[src/rtl/cpu_pkg.sv]
// Shared types and field positions for the multi-cycle sequencer.
// Imported by the decoder and by the controller top.
package cpu_pkg;

    typedef enum logic [3:0] {
        OP_ADD_A  = 4'h0,
        OP_MOV_AB = 4'h1,
        OP_IN_A   = 4'h2,
        OP_MOV_AI = 4'h3,
        OP_MOV_BA = 4'h4,
        OP_ADD_B  = 4'h5,
        OP_IN_B   = 4'h6,
        OP_MOV_BI = 4'h7,
        OP_NOP_8  = 4'h8,
        OP_OUT_B  = 4'h9,
        OP_NOP_A  = 4'hA,
        OP_OUT_I  = 4'hB,
        OP_NOP_C  = 4'hC,
        OP_NOP_D  = 4'hD,
        OP_JNC    = 4'hE,
        OP_JMP    = 4'hF
    } opcode_e;

    typedef enum logic [1:0] {
        SEL_A    = 2'b00,
        SEL_B    = 2'b01,
        SEL_IN   = 2'b10,
        SEL_ZERO = 2'b11
    } sel_e;

    typedef enum logic {
        FETCH = 1'b0,
        EXEC  = 1'b1
    } phase_e;

    localparam int OPC_W   = 4;
    localparam int IMM_LSB = 0;

    localparam int LD_A   = 0;
    localparam int LD_B   = 1;
    localparam int LD_OUT = 2;
    localparam int LD_W   = 3;

    // Opcode sits directly above the immediate field.
    function automatic int opc_lsb(input int data_w);
        return data_w;
    endfunction

endpackage

[src/rtl/cpu_ctrl_insn_decode.sv]
// Combinational opcode decoder: operand select, load vector
// and jump control for the EXEC cycle.
module insn_decode
    import cpu_pkg::*;
(
    input  opcode_e          opcode,
    input  logic             cf,
    output sel_e             sel,
    output logic [LD_W-1:0]  ld,
    output logic             is_add,
    output logic             is_jmp,
    output logic             jmp_taken
);

    always_comb begin
        sel       = SEL_ZERO;
        ld        = '0;
        is_add    = 1'b0;
        is_jmp    = 1'b0;
        jmp_taken = 1'b0;
        unique case (opcode)
            OP_ADD_A: begin
                sel       = SEL_A;
                ld[LD_A]  = 1'b1;
                is_add    = 1'b1;
            end
            OP_MOV_AB: begin
                sel       = SEL_B;
                ld[LD_A]  = 1'b1;
            end
            OP_IN_A: begin
                sel       = SEL_IN;
                ld[LD_A]  = 1'b1;
            end
            OP_MOV_AI: begin
                sel       = SEL_ZERO;
                ld[LD_A]  = 1'b1;
            end
            OP_MOV_BA: begin
                sel       = SEL_A;
                ld[LD_B]  = 1'b1;
            end
            OP_ADD_B: begin
                sel       = SEL_B;
                ld[LD_B]  = 1'b1;
                is_add    = 1'b1;
            end
            OP_IN_B: begin
                sel       = SEL_IN;
                ld[LD_B]  = 1'b1;
            end
            OP_MOV_BI: begin
                sel       = SEL_ZERO;
                ld[LD_B]  = 1'b1;
            end
            OP_OUT_B: begin
                sel        = SEL_B;
                ld[LD_OUT] = 1'b1;
            end
            OP_OUT_I: begin
                sel        = SEL_ZERO;
                ld[LD_OUT] = 1'b1;
            end
            // JNC looks at the flag as it stood before this EXEC.
            OP_JNC: begin
                is_jmp    = 1'b1;
                jmp_taken = ~cf;
            end
            OP_JMP: begin
                is_jmp    = 1'b1;
                jmp_taken = 1'b1;
            end
            OP_NOP_8, OP_NOP_A, OP_NOP_C, OP_NOP_D: begin
            end
        endcase
    end

endmodule

[src/rtl/cpu_ctrl.sv]
// Two-phase FETCH/EXEC sequencer: PC, IR, carry flag, halt
// detect and phase-gated register load enables.
module cpu_ctrl
    import cpu_pkg::*;
#(
    parameter int ADDR_W = 4,
    parameter int DATA_W = 4
) (
    input  logic                C,
    input  logic                n_rst,
    input  logic                en,
    input  logic [3+DATA_W:0]   insn,
    input  logic                alu_c,
    output logic [ADDR_W-1:0]   rom_addr,
    output logic [1:0]          sel,
    output logic [DATA_W-1:0]   imm,
    output logic                ld_a,
    output logic                ld_b,
    output logic                ld_out,
    output logic                phase,
    output logic                halted
);

    localparam int OPC_LSB = opc_lsb(DATA_W);

    phase_e              state;
    logic [ADDR_W-1:0]   pc;
    logic [3+DATA_W:0]   ir;
    logic                cf;
    logic                halt_q;

    opcode_e             opc;
    sel_e                dsel;
    logic [LD_W-1:0]     dld;
    logic                is_add;
    logic                is_jmp;
    logic                jmp_taken;

    logic [ADDR_W-1:0]   tgt;
    logic [ADDR_W-1:0]   pc_inc;
    logic                take;
    logic                self_loop;

    assign opc = opcode_e'(ir[OPC_LSB +: OPC_W]);

    insn_decode u_dec (
        .opcode    (opc),
        .cf        (cf),
        .sel       (dsel),
        .ld        (dld),
        .is_add    (is_add),
        .is_jmp    (is_jmp),
        .jmp_taken (jmp_taken)
    );

    assign tgt       = ADDR_W'(ir[IMM_LSB +: DATA_W]);
    assign pc_inc    = pc + ADDR_W'(1);
    assign take      = is_jmp & jmp_taken;
    assign self_loop = take & (tgt == pc);

    always_ff @(posedge C or negedge n_rst) begin
        if (!n_rst) begin
            state  <= FETCH;
            pc     <= '0;
            ir     <= '0;
            cf     <= 1'b0;
            halt_q <= 1'b0;
        end else begin
            unique case (state)
                FETCH: begin
                    if (en && !halt_q) begin
                        ir    <= insn;
                        state <= EXEC;
                    end
                end
                EXEC: begin
                    pc    <= take ? tgt : pc_inc;
                    cf    <= is_add ? alu_c : 1'b0;
                    state <= FETCH;
                    if (self_loop) begin
                        halt_q <= 1'b1;
                    end
                end
            endcase
        end
    end

    // sel/imm track the IR in both phases; only loads are gated.
    assign rom_addr = pc;
    assign sel      = dsel;
    assign imm      = ir[IMM_LSB +: DATA_W];
    assign phase    = (state == EXEC);
    assign ld_a     = phase & dld[LD_A];
    assign ld_b     = phase & dld[LD_B];
    assign ld_out   = phase & dld[LD_OUT];
    assign halted   = halt_q;

endmodule

[config.mk]
export PLATFORM = ihp-sg13g2
export DESIGN_NAME = cpu_ctrl
export DESIGN_NICKNAME = d
export VERILOG_FILES = /design/src/rtl/cpu_pkg.sv /design/src/rtl/cpu_ctrl_insn_decode.sv /design/src/rtl/cpu_ctrl.sv
export SDC_FILE = /design/constraint.sdc
export NUM_CORES = 1
export LEC_CHECK = 0
export ABC_AREA = 1
export BUFFER_PORTS_ARGS = -buffer_cell sg13g2_buf_4
export CORE_AREA = 18 18 81 84
export CTS_CLUSTER_SIZE = 5
export DETAILED_ROUTE_END_ITERATION = 7
export DIE_AREA = 0 0 99 102
export PLACE_DENSITY = 0.7
export SETUP_SLACK_MARGIN = 0.05
export SYNTH_ARGS = -nofsm -noshare
export SYNTH_HDL_FRONTEND = slang
export SYNTH_SLANG_ARGS = --single-unit
[constraint.sdc]
create_clock -name C -period 0.8 [get_ports C]
set_input_delay 0.16 -clock C [delete_from_list [all_inputs] [get_ports C]]
set_output_delay 0.16 -clock C [all_outputs]
set_load 0.005 [all_outputs]
## Yosys cells after proc, flatten, opt, wreduce, memory -nomap -nowiden

Index checks and enable logic that the tools add are counted.

- $add $sub $neg: 1
- Eq/ne operators: 12
- Multiplexer cells: 11
- Bitwise operators: 7
- Reductions and logical operators: 13

Operator list:

| kind | count |
|---|---|
| $eq A4 B3 Y1 const B | 4 |
| $eq A4 B4 Y1 const B | 4 |
| $reduce_or A2 Y1 | 5 |
| $eq A4 B2 Y1 const B | 2 |
| $reduce_or A4 Y1 | 2 |
| $mux W1 | 7 |
| $pmux W2 S3 | 1 |
| $and A1 B1 Y1 | 5 |
| $add A4 B1 Y4 const B | 1 |
| $eq A4 B1 Y1 const B | 1 |
| $eq A4 B4 Y1 | 1 |
| $logic_not A4 Y1 | 1 |
| $mux W4 | 1 |
| $pmux W1 S2 | 2 |
| $reduce_and A2 Y1 | 2 |
| $reduce_or A3 Y1 | 1 |
| $not A1 Y1 | 2 |
| $logic_and A1 B1 Y1 | 1 |
| $logic_not A1 Y1 | 1 |

- Register bits: 15
- Input bits: 12
- Logic and storage cells: 49

## Logic depth before layout (Yosys ltp)

Gate-level depths: netlist of the first run.

- Depth after elaboration: 6
- Gate-level depth with buffers: 8
- Depth with buffers taken out: 8

## Cells and area by module

From an unflattened synthesis of the first run, not the netlist that was laid out.

- Cells, all modules: 98
- Area total of the unflattened synthesis: 1473.3 µm²

Modules (own cells, without submodules):

| module | times used | cells each | area an instance (µm²) | seq. area each (µm²) |
|---|---|---|---|---|
| cpu_ctrl | 1 | 79 | 1333.5 | 734.8 |
| insn_decode | 1 | 19 | 139.7 | 0.0 |

## Worst setup path after synthesis of the first run

Ideal clock, no wire load.

- Path type: register to register
- Start: register ir[6]
- End: register pc[1], in the netlist rom_addr[1]
- Library setup time: 0.117 ns
- Data arrival time: 0.614 ns
- Data required time: 0.683 ns
- Path slack: 0.069 ns
- Stages on the path, launching flop included: 7
- Buffers on the path: 0
- Period minus slack after synthesis: 0.731 ns
- Path through: dfrbpq_1 nand3_1 nor2_2 nand2_1 nand2_1 nand2_1 nand2_1

- Cells in the longest elaborated chain, start to end: 5

Ends and longest elaborated chain:

| element | line | text |
|---|---|---|
| from (decl) | cpu_ctrl.sv:28 | `logic [3+DATA_W:0] ir;` |
| from (signal assigned) | cpu_ctrl.sv:72 | `ir <= insn;` |
| $eq A4 B4 Y1 | cpu_ctrl_insn_decode.sv:21 | `unique case (opcode)` |
| $reduce_or A2 Y1 (no source line) | n/a |  |
| $mux W1 | cpu_ctrl_insn_decode.sv:21 |  |
| $and A1 B1 Y1 * | cpu_ctrl.sv:58 | `assign take = is_jmp & jmp_taken;` |
| $mux W4 * | cpu_ctrl.sv:77 | `pc <= take ? tgt : pc_inc;` |
| to (signal assigned) | cpu_ctrl.sv:77 |  |
| to (decl) | cpu_ctrl.sv:27 | `logic [ADDR_W-1:0] pc;` |

Mark *: on every way between the ends. The rest lies on a longest branch, timed or not.
A chain may end at the register's enable or synchronous reset.

## Worst setup path in the final report of the first run

- Start: register ir[7]
- End: output port ld_out

- Cells in the longest elaborated chain, start to end: 4

Ends and longest elaborated chain:

| element | line | text |
|---|---|---|
| $eq A4 B4 Y1 | cpu_ctrl_insn_decode.sv:21 |  |
| $reduce_or A2 Y1 (no source line) * | n/a |  |
| $mux W1 * | cpu_ctrl_insn_decode.sv:21 |  |
| $and A1 B1 Y1 * | cpu_ctrl.sv:95 | `assign ld_out = phase & dld[LD_OUT];` |
| to (decl) | cpu_ctrl.sv:19 | `output logic ld_out,` |

Marks and branches as above.

==> results.cfg, run 1 <==
[outcome]
status = complete, but fails checks
violations_in_the_final_reports = setup timing

[drt]
routed_wl_um = 3580
initialDrtViolationCount = 39
detail_route.wl_per_cell_um = 23.7
detail_route.vias_per_cell = 5.14
drt-pass1-iter-count = 4
detailroute.wirelength.metal3_um = 1310
metal4_wirelength_um = 72
route.vias.total = 776
remaining_antenna_violation_count_after_routing = 0
wl_metal2_um = 2200
post-route-drc-count = 0

[floorplanning]
design.die.area_mm2 = 0.0101
n_tap_cell = 0
i_o_pin_count = 27
die_width_um = 99
initial_utilization_pct = 36.8
core.rowCount = 17
die_y_um = 102
placeableCoreArea_mm2 = 0.00401

[timing]
maxClockFrequency_mhz = 1100
fin_crit_ns = 0.911
worstMarginPinSlew_ns = 0.139
hold-worst-slack_ns = 0.141
timing.final.max_slew_violations = 0
hold_viol = 0
skew_ns = 0.00114
slew_headroom_pct = 94.4
final_setup_violation_count = 9
rsz0062_at_grt = true
drv_fanout = 0
final_min_period_over_clock_period_pct = 114
final.setup.worst_slack_ns = -0.111

[clock_tree]
clock_tree.buffer_depth = 2
path_clk_slew_ns = 0.04
htreeDepth = 2
clk_root_buf = sg13g2_buf_2
cts-buffers-inserted = 5
clock-sinks = 15
postCtsHoldBufs = 0
tritoncts_clock_tree = done
clk-insertion-delay-late_ns = 0.18

[setup_path]
timing.critical_path.to = ld_out
reg2regPathDepth = 7
crit_fanout = 4
cp_data_arrival_time_ns = 0.75
critical_path.max_stage_delay_ns = 0.23
slowest_stage = sg13g2_dfrbpq_2
worstSetupPathType = reg -> out
critPathRequiredTime_ns = 0.64
reg2reg_to = rom_addr[1]$_DFFE_PN0P_
critical_path_cell_count = 3
setup.worst_path.start = ir[7]$_DFFE_PN0P_
timing.critical_path.to_type = output pin
critical_path.startpoint_type = flop
r2r-start = ir[7]$_DFFE_PN0P_
ff_to_ff_setup_slack_ns = -0.09
path_buf_inv = 2
cp_cell_sequence = inv_4, nor4_2, buf_4
cpLargestDelayFamily = flip-flops

[synthesis]
synth_top_flop_cell = sg13g2_dfrbpq_1
synth.area.top_cells = sg13g2_dfrbpq_1, sg13g2_nand2_1, sg13g2_nor3_1
post_synth_most_frequent_cells = sg13g2_nand2_1, sg13g2_dfrbpq_1, sg13g2_inv_1, sg13g2_nor2_1, sg13g2_nor3_1
post-synth-top-count-cell = sg13g2_nand2_1
seq_area_frac_synth_pct = 49.8
syn_inst = 99
syn-mean-instance-area_um2 = 14.9
synthesis.area_mm2 = 0.00148
synthesis.nets = 111
yosys_warnings = 1
synth.ff_latch_count = 15
synth.distinct_cells = 17
synth_top_area_cell = sg13g2_dfrbpq_1
synth_top_cell_area_share_pct = 49.8

[placement]
place_hpwl_um = 2460
weighted_congestion_reported_at_the_end_of_routability_driven_placement = 0.506
total_instance_count_after_detailed_placement = 132
numPortBuffers = 26

[global_routing]
globalRouteTotalUtil_pct = 5.19
grt_antenna_before_repair = 0
grt_remaining_overflow = 0
pin_count_of_the_biggest_net_entering_global_routing = 9
wire_length_of_the_first_global_routing_pass_um = 5390
first_global_vias = 809

[layout]
insertedDiodeCount = 0
areaGrowthSynthToFinish_pct = 56.3
multi_input_gate_area_um2 = 738
net_count_reported_at_finish = 164
final_layout_fill_cell_count = 228
post_route_cells_drive_above_1_share_pct = 57.6
regArea_um2 = 749
finish.cell_count_without_fillers = 151

[pwr]
p_leak_nw = 123
power_mw = 3.83
power_density_mw_per_mm2 = 1660
ir_drop_mv = 19.0

[job]
cap_viol_max_count = 0

[worst_hold_path]
timing.hold.worst.class = in -> reg
worstHoldPathCells = 3
-- tightest hold or removal path, cell delays in order --
cell	delay, ns
sg13g2_buf_4	0.06
sg13g2_nor2_2	0.05
sg13g2_a21oi_1	0.03
-- kinds of logic (layout without fill, tap and decap cells) --
| logic type | count (synthesis) | count (layout) | share of synthesized area [%] |
|---|---|---|---|
| AND/OR/NAND/NOR | 46 | 46 | 25.3 |
| buffers and inverters | 20 | 72 | 9.35 |
| flip-flops | 15 | 15 | 49.8 |
| AO/OA/AOI/OAI | 8 | 8 | 4.92 |
| XOR/XNOR | 7 | 7 | 6.89 |
| multiplexers | 3 | 3 | 3.69 |
-- per-stage QoR --
stage	cell area (um2)	setup TNS (ns)	utilization [%]	setup WS, ns
finish	2310	-0.589	57.5	-0.111
global route	2310	-1.25	57.5	-0.188
CTS	2130	-0.292	53.0	-0.0820
detailed placement	1900	-0.0109	47.5	-0.0109
global placement	1900	0	47.5	0.00935
floorplan	1480	0	-	0.0691
-- what timing repair did --
| action | 4_1_cts | 5_1_grt |
|---|---|---|
| pin swaps | 6 | 8 |
| setup endpoints to repair | 21 | 22 |
| gates resized for setup | 26 | 32 |
| setup buffers | 9 | 4 |
-- where the power goes --
part | total [mW] | internal (mW) | switching, mW
logic | 1.83 | 1.01 | 0.820
clock network | 0.288 | 0.127 | 0.161
registers | 1.71 | 1.49 | 0.222
total | 3.83 | 2.63 | 1.20
-- registers in the layout, summed over array words and instances, names as in the netlist --
| register | cells |
|---|---|
| cf | 1 |
| halted | 1 |
| ir | 8 |
| phase | 1 |
| rom_addr | 4 |
-- cells in the final DEF, fill, tap and decap left out, types with 3 or more instances in the layout --
master,n
sg13g2_a21oi_1,4
sg13g2_a21oi_2,3
sg13g2_buf_1,11
sg13g2_buf_2,14
sg13g2_buf_4,29
sg13g2_buf_8,4
sg13g2_dfrbpq_1,7
sg13g2_dfrbpq_2,8
sg13g2_inv_1,9
sg13g2_inv_4,3
sg13g2_mux2_1,3
sg13g2_nand2_1,13
sg13g2_nand2_2,4
sg13g2_nand3_1,3
sg13g2_nor2_1,3
sg13g2_nor2_2,10
sg13g2_nor3_2,9
sg13g2_xor2_1,5
-- worst min-delay path by stage --
| stage | startpoint | endpoint | slack (ns) |
|---|---|---|---|
| floorplan | n_rst | cf$_DFFE_PN0P_ | 0.26 |
| global placement | cf$_DFFE_PN0P_ | cf$_DFFE_PN0P_ | 0.30 |
| detailed placement | halted$_DFFE_PN0P_ | halted$_DFFE_PN0P_ | 0.31 |
| CTS | insn[3] | ir[3]$_DFFE_PN0P_ | 0.14 |
| global route | insn[2] | ir[2]$_DFFE_PN0P_ | 0.12 |
| finish | insn[3] | ir[3]$_DFFE_PN0P_ | 0.14 |
-- layout make-up --
| type | instances | share of cell area, % |
|---|---|---|
| clock inverter | 1 | 0.236 |
| sequential | 15 | 32.5 |
| clock buffer | 5 | 1.97 |
| multi-input combinational | 64 | 32.0 |
| inverter | 13 | 3.93 |
| timing repair buffer | 53 | 29.3 |
-- metal layers --
metal / track usage (%) / share of wire (%) / vias up
Metal1: - / - / 429
Metal4: 0 / 2.0 / 0
Metal2: 14.1 / 61 / 336
Metal3: 7.40 / 37 / 11
Metal5: 0 / 0 / -
(Power assumes the default switching activity.)
==> inputs of run 2 (changes only) <==
- CTS_CLUSTER_SIZE: 5 -> 7
- HOLD_SLACK_MARGIN: not set -> 0.12
- PLACE_DENSITY: 0.7 -> 0.68
- clock period: 0.8 -> 1.2 ns (I/O delays scaled with it)
==> run 2 against run 1 <==
Compared with the run above:
- first-iteration DRC count is 41% higher
- the run now ends clean
- hold slack better by 0.086 ns
- clock skew is 0.0039 ns higher
- power is 46% lower
- global-route usage is 0.50 points lower
==> results.cfg, run 2 (synthesis results as in run 1) <==
[setup_path]
critPathRequiredTime_ns = 0.96
cp_data_arrival_time_ns = 0.79
reg2regPathDepth = 5
timing.critical_path.to_type = output pin
cp_cell_sequence = inv_1, nor4_1, buf_4
critical_path.max_stage_delay_ns = 0.23
critical_path.startpoint_type = flop
worstSetupPathType = reg -> out
path_buf_inv = 2
slowest_stage = sg13g2_dfrbpq_2
crit_fanout = 7
r2r-start = phase$_DFF_PN0_
ff_to_ff_setup_slack_ns = 0.25
cpLargestDelayFamily = buffers and inverters
reg2reg_to = ir[3]$_DFFE_PN0P_

[drt]
post-route-drc-count = 0
detail_route.wl_per_cell_um = 22.7
detail_route.vias_per_cell = 5.48
route.vias.total = 702
initialDrtViolationCount = 55
remaining_antenna_violation_count_after_routing = 0
drt-pass1-iter-count = 4
routed_wl_um = 2910

[global_routing]
grt_antenna_before_repair = 0
global_route_metal2_usage_pct = 11.3
globalRouteTotalUtil_pct = 4.69
use_metal3_pct = 7.80
first_global_vias = 769
pin_count_of_the_biggest_net_entering_global_routing = 9
grt_remaining_overflow = 0
wire_length_of_the_first_global_routing_pass_um = 4870
grt-busiest-layer = Metal2
gr-usage-metal4_pct = 0

[layout]
max_flop_register = ir
commonest_cells_after_routing_fill_and_taps_aside = sg13g2_buf_4, sg13g2_nand2_1, sg13g2_inv_1, sg13g2_dfrbpq_1
final_layout_fill_cell_count = 250
regArea_um2 = 738
post_route_cells_drive_above_1_share_pct = 27.3
insertedDiodeCount = 0
areaGrowthSynthToFinish_pct = 26.7
finish.cell_count_without_fillers = 128
net_count_reported_at_finish = 141
layout.cells.most_common = sg13g2_buf_4
multi_input_gate_area_um2 = 602
largest_register_ff_count = 8
final_design_area_no_fill_mm2 = 0.00187

[clock_tree]
clock_tree.buffer_depth = 2
tritoncts_clock_tree = done
postCtsHoldBufs = 0
path_clk_slew_ns = 0.05
clk_root_buf = sg13g2_buf_2
cts-buffers-inserted = 5
clk-insertion-delay-late_ns = 0.19
htreeDepth = 2
post-cts-setup-buffers = 0
cts-resized-gates = 0
clock-sinks = 15

[timing]
final_setup_violation_count = 0
final_min_period_over_clock_period_pct = 85.5
hold_viol = 0
slew_headroom_pct = 91.5
final.setup.worst_slack_ns = 0.174
maxClockFrequency_mhz = 975
timing.final.max_slew_violations = 0
worstMarginPinSlew_ns = 0.214
fin_crit_ns = 1.03
skew_ns = 0.00504
setup_total_negative_slack_ns = 0
drv_fanout = 0
rsz0062_at_grt = false

[floorplanning]
core.rowCount = 17
die_width_um = 99
die_y_um = 102
initial_utilization_pct = 36.8
design.die.area_mm2 = 0.0101
n_tap_cell = 0
i_o_pin_count = 27
placeableCoreArea_mm2 = 0.00401

[job]
cap_viol_max_count = 0

[pwr]
p_leak_nw = 143
power_mw = 2.06
ir_drop_mv = 10.2
power_density_mw_per_mm2 = 1100

[placement]
place_area_mm2 = 0.00181
numPortBuffers = 26
total_instance_count_after_detailed_placement = 122
weighted_congestion_reported_at_the_end_of_routability_driven_placement = 0.551
place_worst_setup_slack_ns = 0.203
place_hpwl_um = 2300

[worst_hold_path]
worst_hold_startpoint = insn[7]
endpoint_of_the_worst_hold_timing_path = ir[7]$_DFFE_PN0P_
timing.hold.worst.class = in -> reg
worstHoldPathCells = 3

[outcome]
status = finished clean
run 2: routing by layer:
| metal | share of wire, % | wire length, um |
|---|---|---|
| Metal4 | 2.0 | 59 |
| Metal2 | 53 | 1540 |
| Metal5 | 0 | 0 |
| Metal3 | 45 | 1310 |
run 2: area by class of cell:
type	instances	area share, %
clock buffer	5	2.43
timing repair buffer	30	21.7
multi-input combinational	64	32.2
clock inverter	1	0.291
inverter	13	3.79
sequential	15	39.5
run 2: worst max-delay path by stage:
stage / from / end / cells past startpoint
3_5_place_dp: phase$_DFF_PN0_ / ir[4]$_DFFE_PN0P_ / 5
4_1_cts: phase$_DFF_PN0_ / ld_out / 3
5_1_grt: phase$_DFF_PN0_ / ld_out / 3
6_report: phase$_DFF_PN0_ / ld_out / 3
3_3_place_gp: phase$_DFF_PN0_ / ir[6]$_DFFE_PN0P_ / 5
2_1_floorplan: phase$_DFF_PN0_ / ld_out / 3
run 2: stage by stage:
step,utilization (%),hold WS [ns]
2_1_floorplan,-,0.284
3_3_place_gp,45.2,0.311
3_5_place_dp,45.2,0.308
4_1_cts,46.5,0.216
5_1_grt,46.6,0.195
6_report,46.6,0.228
run 2: tightest hold or removal path: cells and delay by family:
| family | cells | cell delay [ns] |
|---|---|---|
| AND/OR/NAND/NOR | 1 | 0.05 |
| buffers and inverters | 1 | 0.06 |
| AO/OA/AOI/OAI | 1 | 0.03 |
run 2: where the power goes:
part | internal (mW) | switching [mW] | total (mW)
Combinational | 0.405 | 0.317 | 0.722
Clock | 0.0849 | 0.120 | 0.205
Sequential | 0.971 | 0.163 | 1.13
Total | 1.46 | 0.599 | 2.06
==> inputs of run 3 (changes only) <==
- PLACE_DENSITY: 0.68 -> 0.7
- clock period: 1.2 -> 0.9 ns (I/O delays scaled with it)
==> run 3 against run 2 <==
Compared with the run above:
- the flow now finishes with violations (setup timing)
- core utilization increased by 6.2 points
- sequential share of layout area fell by 4.4 points
- sequential power increased by 34%
- clock power grew 30%
- cell count is 9.4% higher
- via count up 8.5%
- global-route usage rose by 0.68 points
- register-to-register slack worse by 0.27 ns
- wire length rose by 14%
==> results.cfg, run 3 (synthesis results as in run 1) <==
[outcome]
status = complete, but fails checks
violations_in_the_final_reports = setup timing

[setup_path]
reg2regPathDepth = 6
critPathRequiredTime_ns = 0.97
timing.critical_path.to_type = flop
cp_data_arrival_time_ns = 1.00
ff_to_ff_setup_slack_ns = -0.02
critical_path.startpoint_type = flop
r2r-start = ir[7]$_DFFE_PN0P_
reg2reg_to = rom_addr[3]$_DFFE_PN0P_
worstSetupPathType = reg -> reg
crit_fanout = 5

[floorplanning]
die_y_um = 102
design.die.area_mm2 = 0.0101
core.rowCount = 17
n_tap_cell = 0
placeableCoreArea_mm2 = 0.00401
die_width_um = 99
i_o_pin_count = 27
initial_utilization_pct = 36.8

[layout]
final_design_area_no_fill_mm2 = 0.00212
commonest_cells_after_routing_fill_and_taps_aside = sg13g2_buf_4, sg13g2_nand2_1, sg13g2_inv_1, sg13g2_dfrbpq_1
max_flop_register = ir
net_count_reported_at_finish = 153
post_route_cells_drive_above_1_share_pct = 43.6
largest_register_ff_count = 8
insertedDiodeCount = 0
layout.cells.most_common = sg13g2_buf_4
areaGrowthSynthToFinish_pct = 43.7

[drt]
metal4_wirelength_um = 99
post-route-drc-count = 0
initialDrtViolationCount = 27
drt-pass1-iter-count = 4
route.vias.total = 762
routed_wl_um = 3320
detailroute.wirelength.metal3_um = 1370
wl_metal2_um = 1850
detail_route.wl_per_cell_um = 23.7
remaining_antenna_violation_count_after_routing = 0
detail_route.vias_per_cell = 5.44

[timing]
worstMarginPinSlew_ns = 0.143
drv_fanout = 0
timing.final.max_slew_violations = 0
skew_ns = 0.00266
final.setup.worst_slack_ns = -0.0241
slew_headroom_pct = 94.3
rsz0062_at_grt = true
hold_viol = 0
final_setup_violation_count = 3
maxClockFrequency_mhz = 1080
setup_total_negative_slack_ns = -0.0404
final_min_period_over_clock_period_pct = 103
fin_crit_ns = 0.924

[global_routing]
grt_remaining_overflow = 0
first_global_vias = 793
pin_count_of_the_biggest_net_entering_global_routing = 9
globalRouteTotalUtil_pct = 5.37
grt_antenna_before_repair = 0
wire_length_of_the_first_global_routing_pass_um = 5560

[placement]
place_hpwl_um = 2390
place_area_mm2 = 0.00185
numPortBuffers = 26
weighted_congestion_reported_at_the_end_of_routability_driven_placement = 0.500

[clock_tree]
clk_root_buf = sg13g2_buf_2
htreeDepth = 2
clock-sinks = 15
path_clk_slew_ns = 0.05
clock_tree.buffer_depth = 2
tritoncts_clock_tree = done
clk-insertion-delay-late_ns = 0.19
postCtsHoldBufs = 0
cts-buffers-inserted = 5

[job]
cap_viol_max_count = 0

[worst_hold_path]
timing.hold.worst.class = in -> reg
worst_hold_startpoint = insn[7]
endpoint_of_the_worst_hold_timing_path = ir[7]$_DFFE_PN0P_
worstHoldPathCells = 3

[pwr]
power_density_mw_per_mm2 = 1470
ir_drop_mv = 15.9
p_leak_nw = 134
run 3: cell types whose count changed in the layout (fill, tap and decap cells not counted), moves of 4 or more:
cell,before,now
sg13g2_buf_2,5,9
sg13g2_buf_8,0,4
sg13g2_nor3_2,0,6
sg13g2_nor3_1,11,5
sg13g2_buf_1,4,8
run 3: metal layers:
layer | part of all wire (%) | vias to the layer above | track usage [%]
Metal3 | 41 | 17 | 7.80
Metal1 | - | 406 | -
Metal5 | 0.12 | - | 0
Metal2 | 56 | 336 | 14.3
Metal4 | 3.0 | 3 | 0
run 3: power by group:
part           switching, mW  internal [mW]
Sequential             0.202           1.31
Clock                  0.154          0.113
Combinational          0.602          0.746
run 3: worst max-delay path, cell delays in order (launching register included):
cell	delay, ns
sg13g2_dfrbpq_2	0.22
sg13g2_buf_2	0.10
sg13g2_nand3_1	0.13
sg13g2_nor2_2	0.14
sg13g2_nor2_1	0.07
sg13g2_nor3_2	0.09
sg13g2_nor2_1	0.05
run 3: layout make-up:
cell class / count / area (um2)
Clock buffer: 5 / 45.4
Clock inverter: 1 / 5.44
Fill cell: 231 / 1890
Inverter: 13 / 83.5
Multi-Input combinational cell: 64 / 675
Sequential cell: 15 / 744
Timing Repair Buffer: 42 / 566
run 3: how the worst max path moves through the flow:
stage	startpoint	endpoint	slack, ns	cells after the start
3_3_place_gp	phase$_DFF_PN0_	ir[5]$_DFFE_PN0P_	0.04	4
6_report	ir[7]$_DFFE_PN0P_	rom_addr[3]$_DFFE_PN0P_	-0.02	6
4_1_cts	ir[7]$_DFFE_PN0P_	ld_a	-0.01	3
3_5_place_dp	phase$_DFF_PN0_	ir[5]$_DFFE_PN0P_	0.02	4
5_1_grt	ir[7]$_DFFE_PN0P_	rom_addr[3]$_DFFE_PN0P_	-0.11	6
2_1_floorplan	ir[6]$_DFFE_PN0P_	rom_addr[1]$_DFFE_PN0P_	0.17	6
run 3: metrics by stage:
stage          cells  utilization (%)  power, mW  setup slack [ns]  hold slack, ns
4_1_cts          138             50.3       2.98           -0.0127           0.152
5_1_grt          140             52.9       3.38            -0.115           0.148
2_1_floorplan     99                -       2.05             0.169           0.277
3_5_place_dp     126             46.0       2.54            0.0210           0.304
3_3_place_gp     126             46.0       2.50            0.0438           0.297
6_report         140             52.9       3.12           -0.0241           0.162
run 3: repair_timing:
item / CTS / global route
setup endpoints to repair: 9 / 16
setup buffers: 6 / 2
resized for setup: 17 / 18
pin swaps: 8 / 7
cloned: 0 / 0
